$ cat src/rtl/circuit_3_if.sv
// circuit_3_if: data, select and enable bundle for the registered 16:1 bit selector (sel_onehot only with CIRCUIT_3_ONEHOT_EN)
interface circuit_3_if #(
    parameter int N_IN  = 16,
    parameter int SEL_W = 4
);
    logic [N_IN-1:0]  in;
    logic [SEL_W-1:0] select;
    logic             en;
    logic             out;
`ifdef CIRCUIT_3_ONEHOT_EN
    logic [N_IN-1:0]  sel_onehot;
    modport master (output in, output select, output en, input out, input sel_onehot);
    modport slave  (input in, input select, input en, output out, output sel_onehot);
`else
    modport master (output in, output select, output en, input out);
    modport slave  (input in, input select, input en, output out);
`endif
endinterface

$ cat src/rtl/circuit_3.sv
// circuit_3: registered 16:1 single-bit mux built as a 2:1 tree; optional registered one-hot select decode under CIRCUIT_3_ONEHOT_EN
module circuit_3 #(
    parameter int   N_IN      = 16,
    parameter int   SEL_W     = 4,
    parameter logic RESET_VAL = 1'b0
) (
    input logic        clk,
    input logic        rst,
    circuit_3_if.slave bus
);
    if (N_IN != 2 ** SEL_W) begin : g_bad_size
        $error("circuit_3: N_IN must equal 2**SEL_W");
    end

    // Heap-ordered tree: node p has children 2p+1 (even input side) and 2p+2; leaves hold in[]
    logic [2*N_IN-2:0] tree;
    logic              mux_c;

    assign tree[N_IN-1 +: N_IN] = bus.in;

    for (genvar d = 0; d < SEL_W; d++) begin : g_lvl
        for (genvar j = 0; j < 2 ** d; j++) begin : g_node
            localparam int p = 2 ** d - 1 + j;
            assign tree[p] = bus.select[SEL_W-1-d] ? tree[2*p+2] : tree[2*p+1];
        end
    end

    assign mux_c = tree[0];

    // Output flop: async reset to RESET_VAL, loads the tree result on enabled edges, holds otherwise
    always_ff @(posedge clk or posedge rst) begin
        if (rst) bus.out <= RESET_VAL;
        else if (bus.en) bus.out <= mux_c;
    end

`ifdef CIRCUIT_3_ONEHOT_EN
    // One-hot copy of the select captured under the same enable as out
    always_ff @(posedge clk or posedge rst) begin
        if (rst) bus.sel_onehot <= '0;
        else if (bus.en) bus.sel_onehot <= {{(N_IN-1){1'b0}}, 1'b1} << bus.select;
    end
`endif
endmodule

$ cat src/flat_wrapper.sv
// flat-port wrapper written by rule: the top's interface ports become plain ports
module circuit_3_flat 
#(
    parameter int   N_IN      = 16,
    parameter int   SEL_W     = 4,
    parameter logic RESET_VAL = 1'b0
)
  (clk, rst, bus_in, bus_select, bus_en, bus_out);
  circuit_3_if #(.N_IN(N_IN), .SEL_W(SEL_W)) bus_i ();
  input logic clk;
  input logic rst;
  input wire logic [$bits(bus_i.in)-1:0] bus_in;
  input wire logic [$bits(bus_i.select)-1:0] bus_select;
  input wire logic [$bits(bus_i.en)-1:0] bus_en;
  output wire logic [$bits(bus_i.out)-1:0] bus_out;
  assign bus_i.in = bus_in;
  assign bus_i.select = bus_select;
  assign bus_i.en = bus_en;
  assign bus_out = bus_i.out;
  circuit_3 #(.N_IN(N_IN), .SEL_W(SEL_W), .RESET_VAL(RESET_VAL)) u_core (.clk(clk), .rst(rst), .bus(bus_i));
endmodule
$ cat config.mk
export PLATFORM = asap7
export DESIGN_NAME = circuit_3_flat
export DESIGN_NICKNAME = d
export VERILOG_FILES = /design/src/rtl/circuit_3_if.sv /design/src/rtl/circuit_3.sv /design/src/flat_wrapper.sv
export SDC_FILE = /design/constraint.sdc
export NUM_CORES = 1
export LEC_CHECK = 0
export ABC_AREA = 1
export BUFFER_PORTS_ARGS = -buffer_cell BUFx2_ASAP7_75t_R
export CORE_AREA = 1 1 5.1 5.3
export CORNER = WC
export DETAILED_ROUTE_END_ITERATION = 8
export DIE_AREA = 0 0 6.1 6.3
export PLACE_DENSITY = 0.61
export SLEW_MARGIN = 40
export SYNTH_ARGS = -nofsm -noshare
export SYNTH_HDL_FRONTEND = slang
export SYNTH_SLANG_ARGS = --single-unit
$ cat constraint.sdc
# times in ps, capacitances in fF
create_clock -name clk -period 190 [get_ports clk]
set_input_delay 28.5 -clock clk [delete_from_list [all_inputs] [get_ports clk]]
set_output_delay 28.5 -clock clk [all_outputs]
set_load 2 [all_outputs]
**After elaboration in Yosys (flattened, before gate mapping)**

Cells that the tools add are included.
Widths: inputs -> output; s select.

- Muxes and demuxes: 15

Operators with widths:

| operator | count |
|---|---|
| $mux 1 | 15 |

- Bits in registers: 1
- Word-level logic and storage cells: 16
- Input bits: 23

**Depth between registers and ports, before layout**

Gate-level depths: netlist of the first run.

- Word-level depth: 4
- Depth in mapped cells: 7
- Mapped depth without buffers: 6

**Worst setup path before layout of the first run**

OpenSTA, ideal clock, no wires.

- Path kind: input -> register
- From: input port bus_select[0]
- To: register, netlist name u_core.bus.out
- Arrival: 169.5 ps
- Buffers on the path: 1
- Data required time: 153.4 ps
- Path slack: -16.1 ps
- Stages: 7
- Cells stage by stage: BUFx12f INVx5 OA21x2 OAI21x1 NAND2x1 AOI21x1 AOI21x1

- Word-level cells in the longest chain between the ends: 4
- Elaborated cells on any way between the ends: 15
- Those cells by class: 15 x mux

RTL lines:

| what | RTL line | source |
|---|---|---|
| start: declaration | flat_wrapper.sv:13 | `input wire logic [$bits(bus_i.select)-1:0] bus_select;` |
| $mux 1 (3 in a row) | circuit_3.sv:24 | `assign tree[p] = bus.select[SEL_W-1-d] ? tree[2*p+2] : tree[2*p+1];` |
| $mux 1 (*) | circuit_3.sv:24 |  |

Mark *: on every way between the ends. The rest lies on a longest branch, timed or not.
A chain may end at the register's enable or synchronous reset.

**Final worst setup path of the first run**

- From: input port bus_select[1]
- To: register, netlist name u_core.bus.out

- Word-level cells in the longest chain between the ends: 3
- Elaborated cells on any way between the ends: 7
- Those cells by class: 7 x mux

RTL lines:

| what | RTL line |
|---|---|
| $mux 1 (2 in a row) | circuit_3.sv:24 |
| $mux 1 (*) | circuit_3.sv:24 |

Marks and branches as above.

==> results, run 1 <==
- The run finished, with violations left.
- The checks that failed: setup timing.
- For this design the static power due to leakage is around 80 nW.
- Setup repair after global routing could not meet its margin everywhere.
- Counting instances in the post-synthesis netlist gives the leading cell types as INVx1_ASAP7_75t_R (9), AOI21x1_ASAP7_75t_R (8), OAI21x1_ASAP7_75t_R (7).
- During I/O placement, the number of pins put on the boundary was 24.
- The cell type of the slowest stage on the worst timing path is OA21x2_ASAP7_75t_R.
- Summed over all nets, wire length on M4 after detailed routing comes to 13 um.
- The flip-flop count of the largest register, all copies and words added is 1.
- The number of port buffers is 23.
- The share of the cycle needed by the critical path after routing is 108%.
- The post-detailed-route via-to-cell ratio is about 4.4.
- The via count of the first global-routing pass came to roughly 500.
- The floorplan step set the die height to between 6 and 7 um.
- Measured along the x axis, the die boundary spans roughly 6.1 um.
- The max-cap violation count is 0.
- The amount of wire on M3 after detailed routing is between 40 and 50 um.
- The worst setup path category is in -> reg.
- The routed via count is 440.
- The startpoint type of the worst setup path is a primary input.
- After synthesis, the cell types taking the most area are AOI21x1_ASAP7_75t_R (20%), OAI21x1_ASAP7_75t_R (17%), BUFx12f_ASAP7_75t_R (11%), INVx1_ASAP7_75t_R (8.4%), DFFASRHQNx1_ASAP7_75t_R (8.1%).
- The maximum ir drop on the vdd rail is 0.00127 V.
- The post-route M2 wirelength is around 32 um.
- The net count of the finished layout is 95.
- The count of antenna-violating nets left after detailed routing is 0.
- The floorplan step defined a die boundary enclosing between 30 and 40 um^2.
- The overall routing resource usage is ~3.6%.
- The share of flip-flops with an asynchronous set or reset is 100%.
- Compared with the post-synthesis result, the final layout area differs by 59.9%.
- Dividing the synthesized area by the synthesized cell count gives roughly 0.10 um^2.
- In the final layout, the registers with the most flip-flops are u_core.bus.out x1.
- The synthesized design devotes to its leading area cell type between 10% and 20% of total area.
- The most frequent cell on the critical path is AOI21x1_ASAP7_75t_R.
- The post-CTS clock slew at the launch and capture registers of the worst setup and hold paths is 0.2 ps.
- The total nets after synthesis is 68.
- For this run, the leading register cell type out of synthesis is DFFASRHQNx1_ASAP7_75t_R.
- The fraction of layout cells with a size suffix above 1 is a little under three fifths.
- The tightest min-delay check is of the in -> async type.
- Power spread over the standard cell area amounts to 4120 mW/mm^2.
- After global routing the overflow that remains totals 0.
- For the worst setup path, the data required time is 154 ps.
- The number of design-rule violations left by the first detailed-router iteration is 6.
- The total of flip-flops plus latches after synthesis is 1.
- Internal power comes to 0.0191 mW.
- The most common cell in the netlist is INVx1_ASAP7_75t_R.
- The origin of the worst setup path is bus_select[1].
- The net switching power is 0.0118 mW.
- Walking the worst path, the cells encountered are BUFx12f -> INVx8 -> NOR2x2 -> OA21x2 -> NAND2x1 -> AOI21x1 -> AOI21x1.
- The number of hold-slack violations in the final timing report is 0.
- The total buffers and inverters traversed by the critical path is 2.
- The number of pins exceeding their max-slew limit in the final report is 0.
- The worst hold margin is 34.3 ps.
- The first-pass iteration count of the detailed router is 2.
- Of the synthesized area, sequential elements account for just over 8%.
- The pre-CTS worst setup slack is -52.8 ps.
- The routed length per instance is roughly 0.95 um.
- Buffers inserted to repair hold after CTS numbered 0.
- The setup slack after layout is -14.6 ps.
- The first-pass GRT wire length is 187 um.
- Excluding fillers, the count of instances in the completed layout stands at 100.
- In this run the top signal layer used is M5.
- The placer's final routability congestion estimate is ~0.48.
- STA puts the critical path data arrival time at 168 ps.
- Per report_power, the sequential group accounts for between 10% and 20% of the total.
- The time the worst path needs with I/O delays and setup is roughly 200 ps.
- The total core area is 16.4 um^2.
- Setup violations remaining at the end of the flow were counted as 1.
- Of the total power, the share spent switching nets is between 30% and 40%.
- The top achievable clock speed is 4890 MHz.
- With fillers left out, the area of the finished cells amounts to roughly 7.5 um^2.
- The biggest area contributor in the post-synthesis netlist is AOI21x1_ASAP7_75t_R.
- The instance area after placement is 6.95 um^2.
- The clock share of power is 0%.
- The endpoint class of the critical path is a flip-flop.
- u_core.bus.out holds more flip-flops than any other register.
- On the critical path the largest part of the delay comes from compound AO/OA/AOI/OAI gates.
- The total number of placement rows is 15.
- The number of placed instances, taps included is 99.
- The wire-length estimate of the detail-placed layout is 89.1 um.
- Wires add up to roughly 95 um.
- The largest fanout on the critical path is 8.
- For this run, the slowest stage of the critical path takes roughly 36 ps.
- In this run the critical register-to-register path is launched from u_core.bus.out.
- The maximum number of pins on one net before global-route repair is 9.
- Counting distinct cell types in the post-synthesis netlist gives 13.
- Synthesis produced 45 cells.
- The combinational group share of total power is about 83%.
- The post-synthesis cell area is 4.70 um^2.
- The worst pin sits at a relative slew slack of between 80% and 90%.
- The yosys synthesis warning count is 1.
- The slew at the pin with the worst max-slew slack is 33.3 ps.
- The number of fillers in the final layout is 102.
- For this run, design rule violations remaining after detail routing come to 0.
- The number of antenna diodes in the final layout is 0.
- The final setup TNS is -14.6 ps.
- Once the floorplan was initialized, standard cells occupied 28.6% of the core.
- The clock reaches the later pin of the worst-skew pair after 0.07 ps.
- The setup skew after layout is 0 ps.
[path summary, 6_finish.rpt]
kind,endpoint,cells after the start,slack [ps]
setup / recovery,u_core.bus.out,7,-15
hold / removal,u_core.bus.out,2,34
setup reg to reg,u_core.bus.out,3,9
hold reg to reg,u_core.bus.out,3,101
max in group asynchronous,u_core.bus.out,2,142
min in group clk,u_core.bus.out,3,63
[layout make-up]
cell class	instances	area (um^2)	area share, %
multi-input combinational	30	3.16	42.1
timing repair buffer	27	2.39	31.8
tap	30	0.875	11.7
inverter	11	0.656	8.74
sequential	1	0.379	5.05
tie	1	0.0437	0.583
[power groups by stage]
stage / clock [mW] / sequential (mW) / combinational, mW
6_report: 0 / 0.00528 / 0.0256
5_1_grt: 0 / 0.00529 / 0.0271
4_1_cts: 0 / 0.00529 / 0.0256
3_5_place_dp: 0 / 0.00529 / 0.0233
3_3_place_gp: 0 / 0.00528 / 0.0232
2_1_floorplan: 0 / 0.00526 / 0.0165
[what timing repair did]
action                     4_1_cts  5_1_grt
pin swaps                        2        1
cloned                           1        0
gates resized for setup          9        1
setup buffers                    0        0
setup endpoints to repair        1        1
[cell families after synthesis]
| kind of cell | share of synthesized area (%) |
|---|---|
| flops | 8.07 |
| other cells | 0.932 |
| simple gates | 22.4 |
| compound gates | 43.8 |
| buf+inv | 24.8 |
[per-layer routing]
metal  vias up  track usage, %
M1         188               -
M2         215            6.74
M3          28            7.57
M4           9            2.18
M5           0           0.871
M6           0               0
M7           -               0
[per-stage QoR]
| step | utilization, % | power (mW) |
|---|---|---|
| floorplan | - | 0.0218 |
| global placement | 42.4 | 0.0285 |
| detailed placement | 42.4 | 0.0285 |
| CTS | 45.4 | 0.0308 |
| global route | 45.8 | 0.0324 |
| finish | 45.8 | 0.0309 |
[cells in the final DEF, fill, tap and decap left out]
master / count
AOI21x1_ASAP7_75t_R: 8
INVx5_ASAP7_75t_R: 1
OAI21x1_ASAP7_75t_R: 7
DFFASRHQNx1_ASAP7_75t_R: 1
NOR2x1_ASAP7_75t_R: 3
OR2x2_ASAP7_75t_R: 1
BUFx3_ASAP7_75t_R: 1
OA21x2_ASAP7_75t_R: 3
NOR2x2_ASAP7_75t_R: 1
AND2x2_ASAP7_75t_R: 4
INVx1_ASAP7_75t_R: 8
INVx2_ASAP7_75t_R: 1
BUFx4_ASAP7_75t_R: 1
INVx8_ASAP7_75t_R: 1
NAND2x1_ASAP7_75t_R: 3
BUFx2_ASAP7_75t_R: 23
BUFx12f_ASAP7_75t_R: 2
TIEHIx1_ASAP7_75t_R: 1
Power figures use the tool's default switching activity.
==> run 2: changes to the inputs <==
--- a/config.mk
+++ b/config.mk
@@ -7,11 +7,13 @@
 export LEC_CHECK = 0
 export ABC_AREA = 1
 export BUFFER_PORTS_ARGS = -buffer_cell BUFx2_ASAP7_75t_R
-export CORE_AREA = 1 1 5.1 5.3
+export CELL_PAD_IN_SITES_DETAIL_PLACEMENT = 1
+export CELL_PAD_IN_SITES_GLOBAL_PLACEMENT = 1
+export CORE_AREA = 1 1 5.4 5.6
 export CORNER = WC
 export DETAILED_ROUTE_END_ITERATION = 8
-export DIE_AREA = 0 0 6.1 6.3
-export PLACE_DENSITY = 0.61
+export DIE_AREA = 0 0 6.4 6.6
+export PLACE_DENSITY = 0.72
 export SLEW_MARGIN = 40
 export SYNTH_ARGS = -nofsm -noshare
 export SYNTH_HDL_FRONTEND = slang
==> results, run 2 (synthesis gave the netlist of run 1 again) <==
- The placer's final routability congestion estimate is 0.458 (was 0.477).
- The horizontal die dimension was 6.40 um (was 6.10 um).
- The number of placed I/O pins came to 24 (unchanged).
- The time the worst path needs with I/O delays and setup is 206 ps (was 205 ps).
- Violations in the final reports: setup timing (unchanged).
- The post-CTS clock slew at the launch and capture registers of the worst setup and hold paths was 0.2 ps (about the same).
- The via count of the first global-routing pass was 488 (was 496).
- The insertion delay to the later sink of the worst-skew pair is 0.07 ps (about the same).
- The share of the cycle needed by the critical path after routing was 109% (was 108%).
- The number of placed instances, taps included is 102 (was 99).
- The total number of placement rows was 16 (was 15).
- The setup skew after layout was 0 ps (unchanged).
- The overall routing resource usage is 3.29% (was 3.58%).
- Result of the run: finished, violations left (unchanged).
- The sum of net half-perimeters after detailed placement is 95.7 um (was 89.1 um).
- The fraction of layout cells with a size suffix above 1 is 56.3% (was 55.7%).
- The post-route non-filler standard cell count came to 103 (was 100).
- The total power density per cell area was 4090 mW/mm^2 (was 4120 mW/mm^2).
- The largest register by flop count was u_core.bus.out (unchanged).
- The max-cap violation count is 0 (unchanged).
- The first-pass iteration count of the detailed router was 1 (was 2).
- The number of port buffers is 23 (unchanged).
- The number of pins exceeding their max-slew limit in the final report is 0 (unchanged).
- The top achievable clock speed is 4850 MHz (was 4890 MHz).
- The class of the worst hold path is in -> async (unchanged).
- The largest fanout on the critical path is 5 (was 8).
- The flip-flop count of the largest register, all copies and words added is 1 (unchanged).
- Unrepaired setup endpoints after global routing: yes (unchanged).
- The detailed-route DRC error count was 0 (unchanged).
- The synthesis-to-layout area growth came to 63.3% (was 59.9%).
- The number of fillers in the final layout is 145 (was 102).
- The tightest slew margin relative to the limit was 89.7% (was 89.6%).
- The height of the chip is 6.60 um (was 6.30 um).
- The routed via count is 425 (was 440).
- The endpoint class of the critical path is a flip-flop (unchanged).
- The starting density of the core is 24.8% (was 28.6%).
- The post-detailed-route via-to-cell ratio is 4.13 (was 4.40).
- The slew at the pin with the worst max-slew slack is 32.9 ps (was 33.3 ps).
- The global route total overflow is 0 (unchanged).
- The maximum ir drop on the vdd rail came to 0.00138 V (was 0.00127 V).
- The setup violation total in the final timing report is 1 (unchanged).
- The first-pass GRT wire length is 185 um (was 187 um).
- Largest registers: u_core.bus.out x1 (unchanged).
- The number of hold-slack violations in the final timing report is 0 (unchanged).
- The most common library cell in the layout ignoring fill and taps was BUFx2_ASAP7_75t_R (unchanged).
- The count of antenna-violating nets left after detailed routing came to 0 (unchanged).
- The routed length per instance came to 1.00 um (was 0.950 um).
- The static leakage power is 79.8 nW (was 78.4 nW).
- The detailed-route wire length is 103 um (was 95 um).
- The arrival time of the worst setup path came to 170 ps (was 168 ps).
- The number of diodes was 0 (unchanged).
- Highest-count cells in the layout ignoring fill and taps: BUFx2_ASAP7_75t_R (24), INVx1_ASAP7_75t_R (8), AOI21x1_ASAP7_75t_R (8), OAI21x1_ASAP7_75t_R (7), AND2x2_ASAP7_75t_R (4) (was BUFx2_ASAP7_75t_R (23), INVx1_ASAP7_75t_R (8), AOI21x1_ASAP7_75t_R (8), OAI21x1_ASAP7_75t_R (7), AND2x2_ASAP7_75t_R (4)).
- The maximum number of pins on one net before global-route repair was 9 (unchanged).
- The setup slack after layout is -16.4 ps (was -14.6 ps).
- The number of design-rule violations left by the first detailed-router iteration is 0 (was 6).
- The worst setup path category is in -> reg (unchanged).
- The final cell utilization of the core is 40.6% (was 45.8%).
- The net count of the finished layout is 96 (was 95).
- The floorplan die area is 42.2 um^2 (was 38.4 um^2).
- The startpoint type of the worst setup path is a primary input (unchanged).
- The total core area is 18.9 um^2 (was 16.4 um^2).
- The critical path required time is 153 ps (was 154 ps).
[run 2: changes by cell type in the layout (fill, tap and decap cells not counted)]
cell                delta
BUFx2_ASAP7_75t_R      +1
BUFx3_ASAP7_75t_R      -1
BUFx4f_ASAP7_75t_R     +1
[run 2: final timing paths]
path	from	endpoint	slack [ps]	depth (start not counted)
setup reg to reg	u_core.bus.out	u_core.bus.out	9	3
setup / recovery	bus_select[0]	u_core.bus.out	-16	7
min in group clk	bus_select[3]	u_core.bus.out	64	3
max in group asynchronous	rst	u_core.bus.out	143	2
hold / removal	rst	u_core.bus.out	33	2
hold reg to reg	u_core.bus.out	u_core.bus.out	100	3
[run 2: timing repair]
item | 4_1_cts | 5_1_grt
cloned | 1 | 0
hold buffers | 0 | 0
setup endpoints to repair | 1 | 1
resized for setup | 9 | 2
pin swaps | 4 | 0
setup buffers | 0 | 0
[run 2: metrics by stage]
| step | setup TNS, ps | area [um^2] | hold WS, ps | worst slack (ps) | power (mW) |
|---|---|---|---|---|---|
| after global routing | -24.2 | 7.67 | 33.8 | -24.2 | 0.0329 |
| after detailed placement | -53.1 | 7.09 | 33.1 | -53.1 | 0.0290 |
| final | -16.4 | 7.67 | 33.0 | -16.4 | 0.0313 |
| after global placement | -51.3 | 7.09 | 33.5 | -51.3 | 0.0288 |
| after floorplan | -15.5 | 4.69 | 6.41 | -15.5 | 0.0218 |
| after CTS | -16.7 | 7.60 | 33.4 | -16.7 | 0.0313 |
[run 2: worst max-delay path, cell delays in order]
cell and delay, ps:
BUFx12f_ASAP7_75t_R 22, INVx5_ASAP7_75t_R 12, OA21x2_ASAP7_75t_R 33, OAI21x1_ASAP7_75t_R 17, NAND2x1_ASAP7_75t_R 21, AOI21x1_ASAP7_75t_R 17
AOI21x1_ASAP7_75t_R 18
[run 2: final cells by class]
type,count,area [um^2],share of cell area (%)
Multi-Input combinational cell,30,3.16,41.3
Sequential cell,1,0.379,4.94
Timing Repair Buffer,28,2.49,32.5
Inverter,11,0.656,8.56
Tap cell,32,0.933,12.2
Tie cell,1,0.0437,0.570
[run 2: routing by layer]
metal / routed length (um) / global-route usage, % / vias to the layer above
M1: - / - / 190
M2: 37 / 6.54 / 200
M3: 43 / 6.56 / 24
M4: 12 / 1.47 / 11
M5: 9 / 1.46 / 0
M6: 0 / 0 / 0
M7: 0 / 0 / -
[run 2: where the power goes]
part	total [mW]	internal [mW]	leakage, nW	switching (mW)
Sequential	0.00527	0.00510	2.56	0.000169
Combinational	0.0261	0.0142	77.2	0.0118
Clock	0	0	0	0
==> run 3: changes to the inputs <==
==> constraint.sdc (replaced) <==
# times in ps, capacitances in fF
create_clock -name clk -period 190 [get_ports clk]
set_input_delay 19 -clock clk [delete_from_list [all_inputs] [get_ports clk]]
set_output_delay 19 -clock clk [all_outputs]
set_load 2 [all_outputs]
==> results, run 3 (synthesis gave the netlist of run 1 again) <==
- Result of the run: finished, violations left (unchanged).
- Violations in the final reports: setup timing (unchanged).
- The flip-flop count of the largest register, all copies and words added is 1 (unchanged).
- The origin of the worst setup path is bus_select[1] (was bus_select[0]).
- The setup slack after layout is -8.06 ps (was -16.4 ps).
- The final cell utilization of the core is 40.6% (unchanged).
- The sequential cell area in the final layout is 0.379 um^2 (unchanged).
- The sum of net half-perimeters after detailed placement is 97.9 um (was 95.7 um).
- The reg-to-reg endpoint is u_core.bus.out (unchanged).
- The detailed-route wire length is 104 um (was 103 um).
- The static leakage power is 79.7 nW (was 79.8 nW).
- The overall routing resource usage is 3.25% (was 3.29%).
- The number of diodes is 0 (unchanged).
- The synthesis-to-layout area growth is 63.3% (unchanged).
- The M3 layer usage reported by global route was 6.40% (was 6.56%).
- The routed via count was 430 (was 425).
- The number of pins exceeding their max-slew limit in the final report is 0 (unchanged).
- The share of the cycle needed by the critical path after routing is 104% (was 109%).
- The number of design-rule violations left by the first detailed-router iteration was 0 (unchanged).
- The height of the chip is 6.60 um (unchanged).
- The maximum ir drop on the vdd rail was 0.00121 V (was 0.00138 V).
- Largest registers: u_core.bus.out x1 (unchanged).
- The net count of the finished layout is 96 (unchanged).
- The largest register by flop count is u_core.bus.out (unchanged).
- The fraction of layout cells with a size suffix above 1 was 54.9% (was 56.3%).
- The total core area is 18.9 um^2 (unchanged).
- The horizontal die dimension is 6.40 um (unchanged).
- The worst setup path category is in -> reg (unchanged).
- The number of port buffers was 23 (unchanged).
- The length in cells of the worst reg-to-reg path is 3 (unchanged).
- The total power density per cell area is 4090 mW/mm^2 (about the same).
- The post-CTS clock slew at the launch and capture registers of the worst setup and hold paths was 0.2 ps (about the same).
- The starting density of the core is 24.8% (unchanged).
- The number of fillers in the final layout came to 139 (was 145).
- The top achievable clock speed is 5050 MHz (was 4850 MHz).
- The count of antenna-violating nets left after detailed routing is 0 (unchanged).
- The critical register-to-register path startpoint is u_core.bus.out (unchanged).
- The maximum number of pins on one net before global-route repair was 9 (unchanged).
- The number of post-CTS setup repair buffers came to 0 (unchanged).
- The global routing usage on M4 is 1.27% (was 1.47%).
- The critical path required time came to 153 ps (about the same).
- The number of buffers added to fix hold violations after cts was 0 (unchanged).
- The max-cap violation count is 0 (unchanged).
- The first-pass GRT wire length came to 184 um (was 185 um).
- The startpoint type of the worst setup path is a primary input (unchanged).
- The layer with the highest usage is M2 (was M3).
- The most common library cell in the layout ignoring fill and taps was BUFx2_ASAP7_75t_R (unchanged).
- The total number of placement rows is 16 (unchanged).
- The routed length per instance is 1.01 um (was 1.00 um).
- The M2 demand-to-capacity share in global routing is 6.72% (was 6.54%).
- The detailed-route DRC error count is 0 (unchanged).
- The time the worst path needs with I/O delays and setup is 198 ps (was 206 ps).
- The number of hold-slack violations in the final timing report is 0 (unchanged).
- The global route total overflow is 0 (unchanged).
- The setup skew after layout was 0 ps (unchanged).
- The worst hold margin is 23.6 ps (was 33.0 ps).
- The insertion delay to the later sink of the worst-skew pair was 0.07 ps (about the same).
- The slew at the pin with the worst max-slew slack was 51.0 ps (was 32.9 ps).
- The via count of the first global-routing pass was 522 (was 488).
- The setup violation total in the final timing report came to 1 (unchanged).
- The largest fanout on the critical path is 8 (was 5).
- The placer's final routability congestion estimate is 0.458 (unchanged).
- The tightest slew margin relative to the limit is 84.1% (was 89.7%).
- The first-pass iteration count of the detailed router was 1 (unchanged).
- Highest-count cells in the layout ignoring fill and taps: BUFx2_ASAP7_75t_R (24), INVx1_ASAP7_75t_R (9), AOI21x1_ASAP7_75t_R (8), OAI21x1_ASAP7_75t_R (7), AND2x2_ASAP7_75t_R (4) (was BUFx2_ASAP7_75t_R (24), INVx1_ASAP7_75t_R (8), AOI21x1_ASAP7_75t_R (8), OAI21x1_ASAP7_75t_R (7), AND2x2_ASAP7_75t_R (4)).
- The flop-to-flop setup slack is 9 ps (about the same).
- The post-detailed-route via-to-cell ratio is 4.17 (was 4.13).
- The arrival time of the worst setup path is 161 ps (was 170 ps).
- The number of placed I/O pins came to 24 (unchanged).
- The floorplan die area is 42.2 um^2 (unchanged).
- The total area of multi-input combinational cells is 3.16 um^2 (unchanged).
- Unrepaired setup endpoints after global routing: yes (unchanged).
- The class of the worst hold path is in -> async (unchanged).
- The endpoint class of the critical path is a flip-flop (unchanged).
[run 3: timing repair]
item,CTS,global route
pin swaps,4,1
cloned,1,0
setup endpoints to repair,1,1
hold endpoints to repair,0,0
gates resized for setup,9,2
[run 3: worst max path at each step]
| stage | end | cells past startpoint |
|---|---|---|
| finish | u_core.bus.out | 7 |
| global route | u_core.bus.out | 7 |
| CTS | u_core.bus.out | 7 |
| detailed placement | u_core.bus.out | 7 |
| global placement | u_core.bus.out | 7 |
| floorplan | u_core.bus.out | 7 |
[run 3: where the power goes]
group	leakage (nW)	internal, mW	switching (mW)
combinational	77.1	0.0142	0.0117
clock	0	0	0
sequential	2.56	0.00510	0.000180
total	79.7	0.0194	0.0119
[run 3: stage by stage]
step | instances | area (um^2) | setup TNS [ps] | worst slack [ps] | power [mW]
finish | 103 | 7.67 | -8.06 | -8.06 | 0.0313
global route | 103 | 7.67 | -15.3 | -15.3 | 0.0329
CTS | 103 | 7.60 | -7.97 | -7.97 | 0.0313
detailed placement | 102 | 7.09 | -43.7 | -43.7 | 0.0290
global placement | 102 | 7.09 | -41.6 | -41.6 | 0.0288
floorplan | 45 | 4.69 | -6.01 | -6.01 | 0.0218
[run 3: per-layer routing]
layer / wire length (um) / share of wire [%]
M5: 9 / 8.7
M2: 41 / 39
M4: 10 / 9.6
M3: 42 / 40
M7: 0 / 0
M6: 0 / 0
[run 3: worst max-delay path, cell delays in order]
cell and delay (ps):
BUFx12f_ASAP7_75t_R 25, INVx8_ASAP7_75t_R 13, NOR2x2_ASAP7_75t_R 11, OA21x2_ASAP7_75t_R 36
NAND2x1_ASAP7_75t_R 20, AOI21x1_ASAP7_75t_R 17, AOI21x1_ASAP7_75t_R 18
[run 3: final cells by class]
type / instances / area share (%)
multi-input cells: 30 / 41.3
repair buffers: 28 / 32.7
tie cells: 1 / 0.570
flip-flops and latches: 1 / 4.94
inverters: 11 / 8.37
well taps: 32 / 12.2
